===== config.mk =====
export PLATFORM = asap7
export DESIGN_NAME = mod_counter
export DESIGN_NICKNAME = d
export VERILOG_FILES = /design/src/rtl/counter_pkg.sv /design/src/rtl/cnt_prescaler.sv /design/src/rtl/mod_counter.sv
export SDC_FILE = /design/constraint.sdc
export NUM_CORES = 1
export LEC_CHECK = 0
export BUFFER_PORTS_ARGS = -buffer_cell BUFx2_ASAP7_75t_R
export CORE_AREA = 1.2 1.2 8.1 8.3
export CORNER = TC
export DETAILED_ROUTE_END_ITERATION = 8
export DIE_AREA = 0 0 9.3 9.5
export PLACE_DENSITY = 0.69
export SYNTH_ARGS = -nofsm -noshare
export SYNTH_HDL_FRONTEND = slang
export SYNTH_SLANG_ARGS = --single-unit

===== constraint.sdc =====
# times in ps, capacitances in fF
create_clock -name clk -period 322 [get_ports clk]
set_input_delay 32.2 -clock clk [delete_from_list [all_inputs] [get_ports clk]]
set_output_delay 32.2 -clock clk [all_outputs]
set_load 10 [all_outputs]

===== src/rtl/counter_pkg.sv =====
// Shared definitions for the modulo counter: boundary-mode encoding and the
// helper that sizes the prescaler phase register.
package counter_pkg;

    typedef enum logic {
        CNT_WRAP = 1'b0,
        CNT_SAT  = 1'b1
    } cnt_mode_e;

    // Bits needed to hold 0..prescale-1, never less than one bit so the
    // phase register still exists when the prescaler is a pass-through.
    function automatic int presc_width(input int prescale);
        if (prescale <= 2) begin
            return 1;
        end
        return $clog2(prescale);
    endfunction

endpackage


===== src/rtl/cnt_prescaler.sv =====
// Enable divider: produces a one-cycle tick on every PRESCALE-th enabled
// cycle. The phase only moves while en is high, so pausing en holds it.
module cnt_prescaler
    import counter_pkg::*;
#(
    parameter int PRESCALE = 1
) (
    input  logic clk,
    input  logic rst_n,
    input  logic clr,
    input  logic en,
    output logic tick
);

    localparam int PW = presc_width(PRESCALE);
    localparam logic [PW-1:0] LAST = PW'(PRESCALE - 1);

    logic [PW-1:0] phase;

    assign tick = en && (phase == LAST);

    // Phase register: cleared by reset or clr, otherwise advances and wraps on enabled cycles.
    always_ff @(posedge clk) begin
        if (!rst_n) begin
            phase <= '0;
        end else if (clr) begin
            phase <= '0;
        end else if (en) begin
            phase <= (phase == LAST) ? '0 : phase + 1'b1;
        end
    end

endmodule


===== src/rtl/mod_counter.sv =====
// Up/down counter over 0..MAX with wrap or saturate behaviour at the ends,
// a prescaled step enable, a one-cycle terminal-count pulse and a sticky
// boundary flag. All outputs come straight from registers.
module mod_counter
    import counter_pkg::*;
#(
    parameter int        WIDTH    = 16,
    parameter int        MAX      = 2**WIDTH - 1,
    parameter cnt_mode_e MODE     = CNT_WRAP,
    parameter int        PRESCALE = 1
) (
    input  logic             clk,
    input  logic             rst_n,
    input  logic             clr,
    input  logic             en,
    input  logic             up,
    input  logic             load,
    input  logic [WIDTH-1:0] load_val,
    input  logic             ovf_clr,
    output logic [WIDTH-1:0] dout,
    output logic             tc,
    output logic             ovf
);

    localparam logic [WIDTH-1:0] MAX_V = WIDTH'(MAX);

    logic             tick;
    logic             at_max;
    logic             at_zero;
    logic [WIDTH-1:0] dout_next;
    logic             tc_next;
    logic             ovf_next;

    // Both clr and load restart the step phase so the next step needs a full
    // PRESCALE run of enabled cycles.
    cnt_prescaler #(
        .PRESCALE (PRESCALE)
    ) u_prescaler (
        .clk   (clk),
        .rst_n (rst_n),
        .clr   (clr | load),
        .en    (en),
        .tick  (tick)
    );

    assign at_max  = (dout == MAX_V);
    assign at_zero = (dout == '0);

    // Next-state selection in priority order clr > load > step > hold; a boundary step sets ovf even if ovf_clr is high.
    always_comb begin
        dout_next = dout;
        tc_next   = 1'b0;
        ovf_next  = ovf & ~ovf_clr;
        if (clr) begin
            dout_next = '0;
            ovf_next  = 1'b0;
        end else if (load) begin
            dout_next = (load_val > MAX_V) ? MAX_V : load_val;
        end else if (tick) begin
            if (up) begin
                if (at_max) begin
                    dout_next = (MODE == CNT_WRAP) ? '0 : MAX_V;
                    tc_next   = 1'b1;
                    ovf_next  = 1'b1;
                end else begin
                    dout_next = dout + 1'b1;
                end
            end else begin
                if (at_zero) begin
                    dout_next = (MODE == CNT_WRAP) ? MAX_V : '0;
                    tc_next   = 1'b1;
                    ovf_next  = 1'b1;
                end else begin
                    dout_next = dout - 1'b1;
                end
            end
        end
    end

    // Output registers; reset overrides every other input.
    always_ff @(posedge clk) begin
        if (!rst_n) begin
            dout <= '0;
            tc   <= 1'b0;
            ovf  <= 1'b0;
        end else begin
            dout <= dout_next;
            tc   <= tc_next;
            ovf  <= ovf_next;
        end
    end

endmodule


==> results.cfg, run 1 <==
[run_status]
status = complete, no violations

[finish]
mostFrequentLayoutCells = 43 x BUFx2, 24 x INVx1, 18 x DFFHQNx1
area_growth_syn_to_layout_pct = 20.4
finalNetCount = 238
layout_commonest_cell = BUFx2
final_area_um2 = 24.7
num-fill-cells = 277
antennaDiodeCount = 0
fin_util = 0.534
fin_cells = 264
drive_gt1_frac = 0.430

[timing]
setup_tns_ps = 0
worst_pin_slew_ps = 103
skew_ps = 4.58
slew_viol_final = 0
rsz0062_at_grt = false
maxSlewHeadroom = 0.678
finalSetupViolCount = 0
finalHoldViolCount = 0
fmax_mhz = 3500
fin_crit_sh = 0.886
setup_ws_ps = 36.7
layout_min_cycle_time_ps = 285

[synthesis]
ys_top_cells_by_area = DFFHQNx1 26%, XNOR2x2 8.6%, AND2x2 7.2%, AO21x1 6.4%, AND3x1 6.0%
ys_ff_latch = 18
yosys_most_used_dff = DFFHQNx1
syn_nets = 199
synth_simple_gate_area_frac = 0.334
synth_comb_area_leader = simple AND/OR/NAND/NOR gates
synthAdderAreaFrac = 0
netlist_area_um2 = 20.5
async_reset_ff_frac = 0
syn_inst = 176
synth_cell_types = 33
yosysTopAreaCell = DFFHQNx1
ys_seq_area_frac = 0.256
synth_top_area_share = 0.256
syn_avg_cell_area_um2 = 0.117
yosysWarnings = 1
synth-xor-area-share = 0.128
synth_compound_area_frac = 0.191

[worst_setup_path]
path_max_fanout = 6
worstSetupPathType = register to register
required_ps = 358
critPathLaunchType = register
crit_arrival_ps = 321
end_kind = register

[detailed_routing]
m2Wirelength_um = 176
routed_wl_um = 437
vias = 1663
wire_per_inst_um = 1.66
drc = 0
drtIter0Drc = 21
m4RoutedLength_um = 45
post_drt_via_cell_ratio = 6.30
first_pass_iters = 4
postRouteAntennaNets = 0
wl_m3_um = 196

[clock_network]
holdBufCountCts = 0
clk_pin_slew_ps = 35
root_buffer = BUFx2
clockBufferDepth = 2
cts_setup_buffers = 0
clk_latency_ps = 47
h-tree-depth = 1
post_cts_resized = 0
cts_inserted_buffers = 3
cts_num_sinks = 18
cts_tree = built

[floorplan]
die_height_um = 9.50
initial_utilization = 0.444
core_um2 = 46.3
fp.dieW_um = 9.30
dieArea_um2 = 88.4
pin_count = 41
placement_rows = 25

[place]
port_buffers = 40
hpwl_um = 338
dp.cells = 260
dpl-instance-area_um2 = 24.4
preCtsSetupSlack_ps = 39.0
finalWeightedCongestion = 0.496

[grt]
grt_start_max_net_pins = 20
grt_pass1_wl_um = 692
grt_overflow_total = 0
grt_pass1_vias = 1547
gr-usage-all-layers = 0.0614

[power_and_ir_drop]
ir_worst_vdd_v = 0.00162
p_per_area_nw_per_um2 = 6920
power.leakage_uw = 0.0217

[min_path]
min_path_type = primary input to register

[flow_run]
cap_violations = 0
==> state kept, by name, summed over array words and instances, names as in the netlist <==
register	flops
dout	16
ovf	1
tc	1
==> Yosys cell counts, types with 2 or more instances <==
| master | instances |
|---|---|
| AND2x2 | 17 |
| AND3x1 | 14 |
| AND4x1 | 6 |
| AND5x1 | 4 |
| AO21x1 | 15 |
| AO22x1 | 3 |
| AO32x1 | 4 |
| BUFx2 | 5 |
| BUFx3 | 3 |
| DFFHQNx1 | 18 |
| INVx1 | 24 |
| NAND2x1 | 5 |
| NOR2x1 | 10 |
| NOR3x1 | 2 |
| OA21x2 | 9 |
| OR3x1 | 3 |
| OR4x1 | 5 |
| XNOR2x1 | 4 |
| XNOR2x2 | 11 |
==> logic make-up (layout without fill, tap and decap cells) <==
family          Yosys count  in the layout
simple gates             71             71
compound gates           37             37
buf+inv                  34             72
flops                    18             18
xor+xnor                 16             16
==> power breakdown <==
part / leakage [µW] / internal (µW) / switching [µW]
Sequential: 0.00400 / 69.1 / 4.34
Clock: 0.000341 / 15.3 / 22.2
Combinational: 0.0173 / 29.2 / 31.1
Total: 0.0217 / 114 / 57.7
==> critical path, cell delays in order, from the launching register on <==
cell and delay, ps:
DFFHQNx1 76, OR4x2 61, OR4x1 47, XNOR2x1 15, AND4x1 31, AO221x1 21, OA21x2 21
==> final timing paths <==
| kind | start | endpoint | slack, ps | cells past startpoint |
|---|---|---|---|---|
| worst max-delay path | dout[3]$_SDFFE_PP0P_ | dout[9]$_SDFFE_PP0P_ | 37 | 6 |
| worst min-delay path | ovf_clr | ovf$_SDFF_PP0_ | 7 | 3 |
| worst max register to register | dout[3]$_SDFFE_PP0P_ | dout[9]$_SDFFE_PP0P_ | 37 | 6 |
| worst min register to register | ovf$_SDFF_PP0_ | ovf$_SDFF_PP0_ | 71 | 2 |
==> metal layers <==
layer | vias up | track usage | part of all wire
M1 | 681 | - | -
M2 | 853 | 0.131 | 0.40
M3 | 107 | 0.116 | 0.45
M4 | 22 | 0.0315 | 0.10
M5 | 0 | 0.0204 | 0.043
M6 | 0 | 0 | 0
M7 | - | 0 | 0
==> area by class of cell <==
| cell class | instances | area [µm²] | area share |
|---|---|---|---|
| inverter | 25 | 1.11 | 0.0448 |
| clock buffer | 4 | 0.335 | 0.0136 |
| multi-input combinational | 124 | 13.4 | 0.542 |
| timing repair buffer | 43 | 3.18 | 0.128 |
| sequential | 18 | 5.25 | 0.212 |
| tap | 50 | 1.46 | 0.0589 |
==> stage by stage <==
stage	total power (µW)	hold slack (ps)
2_1_floorplan	126	43.5
3_3_place_gp	137	62.6
3_5_place_dp	137	62.5
4_1_cts	172	6.48
5_1_grt	176	5.44
6_report	171	6.99
Power figures use the tool's default switching activity.
==> run 2: changes to the inputs <==
--- a/config.mk
+++ b/config.mk
@@ -11,6 +11,7 @@
 export DETAILED_ROUTE_END_ITERATION = 8
 export DIE_AREA = 0 0 9.3 9.5
 export PLACE_DENSITY = 0.69
+export RECOVER_POWER = 25
 export SYNTH_ARGS = -nofsm -noshare
 export SYNTH_HDL_FRONTEND = slang
 export SYNTH_SLANG_ARGS = --single-unit
==> run 2 against run 1 <==
Register-to-register slack barely moved. Clock skew did not move. Non-clock buffer count did not move. Global-route usage did not move. Flip-flop and latch count did not move. First-iteration DRC count did not move. Clock power barely moved. Critical endpoint unchanged. Largest power group unchanged. Highest routed layer unchanged.
==> results.cfg, run 2 (same netlist as run 1, synthesis figures left out) <==
[run_status]
status = complete, no violations

[timing]
slew_viol_final = 0
maxSlewHeadroom = 0.678
rsz0062_at_grt = false
finalHoldViolCount = 0
layout_min_cycle_time_ps = 285
setup_tns_ps = 0
skew_ps = 4.58
fin_crit_sh = 0.886
fmax_mhz = 3500
worst_pin_slew_ps = 103
setup_ws_ps = 36.7
finalSetupViolCount = 0

[floorplan]
core_um2 = 46.3
placement_rows = 25
pin_count = 41
dieArea_um2 = 88.4
die_height_um = 9.50
fp.dieW_um = 9.30
initial_utilization = 0.444

[finish]
top_regs = dout: 16 flops, ovf: 1 flops, tc: 1 flops
finalNetCount = 238
antennaDiodeCount = 0
largest_register_ffs = 16
regMostFlops = dout
area_growth_syn_to_layout_pct = 20.4
drive_gt1_frac = 0.430
mostFrequentLayoutCells = 44 x BUFx2, 24 x INVx1, 18 x DFFHQNx1
layout_commonest_cell = BUFx2

[power_and_ir_drop]
p_per_area_nw_per_um2 = 6930
pwr-share-clk = 0.219
ir_worst_vdd_v = 0.00162
p_int_uw = 114
switching_share = 0.337
power_switching_uw = 57.7
power.leakage_uw = 0.0216
p_comb_frac = 0.352
seqPwrFrac = 0.429

[detailed_routing]
routed_wl_um = 438
post_drt_via_cell_ratio = 6.30
first_pass_iters = 4
wire_per_inst_um = 1.66
vias = 1662
drc = 0
wl_m3_um = 196
m4RoutedLength_um = 45
postRouteAntennaNets = 0
drtIter0Drc = 21
m2Wirelength_um = 176

[worst_setup_path]
cp_num_buf_inv = 0
crit_arrival_ps = 321
path_max_fanout = 6
worstSetupPathType = register to register
path_delay_family = simple AND/OR/NAND/NOR gates
worstPathCellList = OR4x2 -> OR4x1 -> XNOR2x1 -> AND4x1 -> AO221x1 -> OA21x2
end_kind = register
required_ps = 358
slowest_stage = DFFHQNx1
critPathLaunchType = register
critPathMaxStageDelay_ps = 76

[clock_network]
holdBufCountCts = 0
cts_tree = built
cts_num_sinks = 18
clk_pin_slew_ps = 35
clockBufferDepth = 2
cts_inserted_buffers = 3
post_cts_resized = 0
root_buffer = BUFx2
h-tree-depth = 1
clk_latency_ps = 47
cts_setup_buffers = 0

[place]
preCtsSetupSlack_ps = 39.0
hpwl_um = 338
port_buffers = 40
finalWeightedCongestion = 0.496

[grt]
grt_start_max_net_pins = 20
grt_pass1_wl_um = 692
gr-usage-all-layers = 0.0614
grt_overflow_total = 0
grt_pass1_vias = 1547

[min_path]
min_path_type = primary input to register

[flow_run]
cap_violations = 0
## run 2: cell types whose count changed in the layout (fill, tap and decap cells not counted)
cell   before  now
BUFx2      43   44
BUFx3       3    2
## run 2: layout make-up
class / count / area (µm²)
clock buffers: 4 / 0.335
fillers: 278 / 21.6
inverters: 25 / 1.11
multi-input cells: 124 / 13.4
flip-flops and latches: 18 / 5.25
well taps: 50 / 1.46
repair buffers: 43 / 3.16
## run 2: path summary, 6_finish.rpt
path / from / endpoint / slack (ps) / cells after the start
min reg2reg: ovf$_SDFF_PP0_ / ovf$_SDFF_PP0_ / 71 / 2
max reg2reg: dout[3]$_SDFFE_PP0P_ / dout[9]$_SDFFE_PP0P_ / 37 / 6
max: dout[3]$_SDFFE_PP0P_ / dout[9]$_SDFFE_PP0P_ / 37 / 6
min: ovf_clr / ovf$_SDFF_PP0_ / 7 / 3
## run 2: per-layer routing
metal  global-route usage  up-vias  share of wire
M7                      0        -              0
M6                      0        0              0
M5                 0.0204        0          0.043
M4                 0.0315       22           0.10
M3                  0.116      107           0.45
M2                  0.131      852           0.40
M1                      -      681              -
## run 2: tightest hold or removal path: stages
cell    delay [ps]
BUFx2           13
NOR2x1           7
AO21x1          19
## run 2: per-stage QoR
step	cell area (µm²)	power (µW)	utilization	hold slack [ps]	instances
global route	24.7	176	0.534	5.44	264
detailed placement	24.4	137	0.527	62.5	260
floorplan	20.5	126	-	43.5	176
CTS	24.7	172	0.534	6.48	264
finish	24.7	171	0.534	6.99	264
global placement	24.4	137	0.527	62.6	260
## run 2: power by group through the flow
stage / combinational (µW) / sequential (µW) / clock (µW)
floorplan: 51.2 / 75.2 / 0
global placement: 60.2 / 76.3 / 0
detailed placement: 60.3 / 76.3 / 0
CTS: 60.5 / 73.4 / 38.2
global route: 62.9 / 73.7 / 39.7
finish: 60.3 / 73.5 / 37.5
==> run 3: changes to the inputs <==
--- a/config.mk
+++ b/config.mk
@@ -5,12 +5,12 @@
 export SDC_FILE = /design/constraint.sdc
 export NUM_CORES = 1
 export LEC_CHECK = 0
+export ABC_AREA = 1
 export BUFFER_PORTS_ARGS = -buffer_cell BUFx2_ASAP7_75t_R
-export CORE_AREA = 1.2 1.2 8.1 8.3
+export CORE_AREA = 1.2 1.2 12.4 12.6
 export CORNER = TC
 export DETAILED_ROUTE_END_ITERATION = 8
-export DIE_AREA = 0 0 9.3 9.5
-export PLACE_DENSITY = 0.69
+export DIE_AREA = 0 0 13.6 13.8
 export RECOVER_POWER = 25
 export SYNTH_ARGS = -nofsm -noshare
 export SYNTH_HDL_FRONTEND = slang
==> run 3 against run 2 <==
Flip-flop and latch count stayed put. Routed wire length rose by 52%. Hold slack got worse by 5.8 ps. Clock power rose by 6.9%. Critical path type unchanged. Critical endpoint is now dout[5]$_SDFFE_PP0P_.
==> results.cfg, run 3 <==
[power_and_ir_drop]
pwr-share-clk = 0.203
power_switching_uw = 83.2
total_power_uw = 197
p_per_area_nw_per_um2 = 5670
seqPwrFrac = 0.381
switching_share = 0.422
ir_worst_vdd_v = 0.00153
p_int_uw = 114
p_comb_frac = 0.416
power.leakage_uw = 0.0257

[timing]
fmax_mhz = 3570
rsz0062_at_grt = false
slew_viol_final = 0
finalSetupViolCount = 0
worst_pin_slew_ps = 116
layout_min_cycle_time_ps = 280
finalHoldViolCount = 0
maxSlewHeadroom = 0.637
fin_crit_sh = 0.869
setup_tns_ps = 0
skew_ps = 2.22

[floorplan]
fp.dieW_um = 13.6
core_um2 = 123
die_height_um = 13.8
dieArea_um2 = 188
initial_utilization = 0.249
placement_rows = 41
pin_count = 41

[detailed_routing]
drtIter0Drc = 21
postRouteAntennaNets = 0
wire_per_inst_um = 1.73
post_drt_via_cell_ratio = 5.91
vias = 2268
first_pass_iters = 2
routed_wl_um = 665
drc = 0

[grt]
grt_start_max_net_pins = 20
grt_pass1_vias = 2252
gr-usage-all-layers = 0.0446
grt_overflow_total = 0
grt_pass1_wl_um = 1100

[synthesis]
synth_common_cells = 51 x NAND2x1, 39 x NOR2x1, 29 x AOI21x1
ys_seq_area_frac = 0.172
syn_nets = 296
syn_avg_cell_area_um2 = 0.112
synth_cell_types = 31
netlist_area_um2 = 30.6
ys_ff_latch = 18
synth_top_area_share = 0.172
yosysTopAreaCell = DFFHQNx1
yosys_most_used_dff = DFFHQNx1
synth_compound_area_frac = 0.287
synth_simple_gate_area_frac = 0.401
syn_inst = 273
ys_top_cells_by_area = DFFHQNx1 17%, NAND2x1 15%, NOR2x1 11%, AOI21x1 11%, OAI21x1 7.6%
yosysWarnings = 1
synthAdderAreaFrac = 0
synth-xor-area-share = 0.0319
yosysMostFrequentCell = NAND2x1
synth_comb_area_leader = simple AND/OR/NAND/NOR gates
async_reset_ff_frac = 0

[run_status]
status = complete, no violations

[clock_network]
cts_tree = built
h-tree-depth = 1
cts_inserted_buffers = 3
clk_latency_ps = 52
clk_pin_slew_ps = 23
cts_num_sinks = 18
post_cts_resized = 0
cts_setup_buffers = 0
holdBufCountCts = 1
clockBufferDepth = 2
root_buffer = BUFx4

[finish]
area_growth_syn_to_layout_pct = 13.7
final_area_um2 = 34.8
fin_util = 0.283
largest_register_ffs = 16
drive_gt1_frac = 0.248
finalNetCount = 327
antennaDiodeCount = 0
layout_commonest_cell = NAND2x1
mostFrequentLayoutCells = 51 x NAND2x1, 42 x BUFx2, 40 x NOR2x1
top_regs = dout: 16 flops, ovf: 1 flops, tc: 1 flops
regMostFlops = dout

[worst_setup_path]
end_kind = register
worstSetupPathType = register to register
reg2reg_slack_ps = 42
critPathLaunchType = register
crit_arrival_ps = 321
reg2reg_to = dout[5]$_SDFFE_PP0P_
required_ps = 364
reg2reg_from = dout[0]$_SDFFE_PP0P_
rr_worst_depth = 7
path_max_fanout = 7

[place]
port_buffers = 40
finalWeightedCongestion = 0.586
hpwl_um = 544
dpl-instance-area_um2 = 34.4

[min_path]
hold_depth = 3
hold_path.startpoint = load_val[9]
min_path_type = primary input to register
hold_end = dout[9]$_SDFFE_PP0P_

[flow_run]
cap_violations = 0
run 3: cell types whose count changed after synthesis, sizes merged, moves of 12 or more:
cell | previous run | this run
XNOR2 | 15 | 0
OAI21 | 0 | 20
AOI22 | 1 | 14
NAND2 | 5 | 56
NOR2 | 10 | 42
BUF | 9 | 21
AOI21 | 1 | 29
run 3: layer usage:
layer	vias to the layer above	track usage	routed length [µm]
M6	0	0	0
M5	0	0.00907	16
M2	1222	0.105	280
M4	21	0.0148	47
M7	-	0	0
M3	86	0.0885	319
M1	939	-	-
run 3: worst max path at each step:
| stage | start | end | slack (ps) | depth (start not counted) |
|---|---|---|---|---|
| 3_5_place_dp | dout[3]$_SDFFE_PP0P_ | dout[5]$_SDFFE_PP0P_ | 47 | 7 |
| 5_1_grt | dout[0]$_SDFFE_PP0P_ | dout[14]$_SDFFE_PP0P_ | 27 | 8 |
| 3_3_place_gp | dout[3]$_SDFFE_PP0P_ | dout[5]$_SDFFE_PP0P_ | 47 | 7 |
| 6_report | dout[0]$_SDFFE_PP0P_ | dout[5]$_SDFFE_PP0P_ | 42 | 7 |
| 4_1_cts | dout[5]$_SDFFE_PP0P_ | dout[10]$_SDFFE_PP0P_ | 48 | 8 |
| 2_1_floorplan | dout[15]$_SDFFE_PP0P_ | ovf$_SDFF_PP0_ | 65 | 5 |
run 3: final cells by class:
cell class              count  area, µm²
inverters                  30       1.37
flip-flops and latches     18       5.25
well taps                  82       2.39
multi-input cells         204       22.0
clock buffers               3      0.306
fillers                   613       88.4
repair buffers             47       3.50
run 3: cells by family (layout without fill, tap and decap cells):
group	count (synthesis)	count (layout)
AND/OR/NAND/NOR	125	125
AO/OA/AOI/OAI	73	73
buffers and inverters	51	80
flip-flops	18	18
XOR/XNOR	6	6
run 3: stage by stage:
step | worst slack (ps) | hold WS [ps] | instances
2_1_floorplan | 65.4 | 40.7 | 273
3_3_place_gp | 46.5 | 59.3 | 379
3_5_place_dp | 46.7 | 59.7 | 379
4_1_cts | 48.3 | 0.0630 | 383
5_1_grt | 27.1 | 0.696 | 384
6_report | 42.2 | 1.19 | 384
run 3: power groups by stage:
stage / Combinational, µW / Sequential (µW) / Clock [µW]
after global placement: 81.7 / 78.0 / 0
after detailed placement: 82.0 / 78.0 / 0
after global routing: 86.4 / 75.4 / 43.1
after floorplan: 75.4 / 73.2 / 0
final: 81.9 / 75.0 / 40.1
after CTS: 82.5 / 75.3 / 40.8
run 3: critical path, cell delays in order (launching register included):
cell and delay [ps]:
DFFHQNx1 72, NOR2x1 48, NAND2x1 47, NOR2x1 27, XOR2x2 36, NOR2x1 12
OAI21x1 12, AOI21x1 14
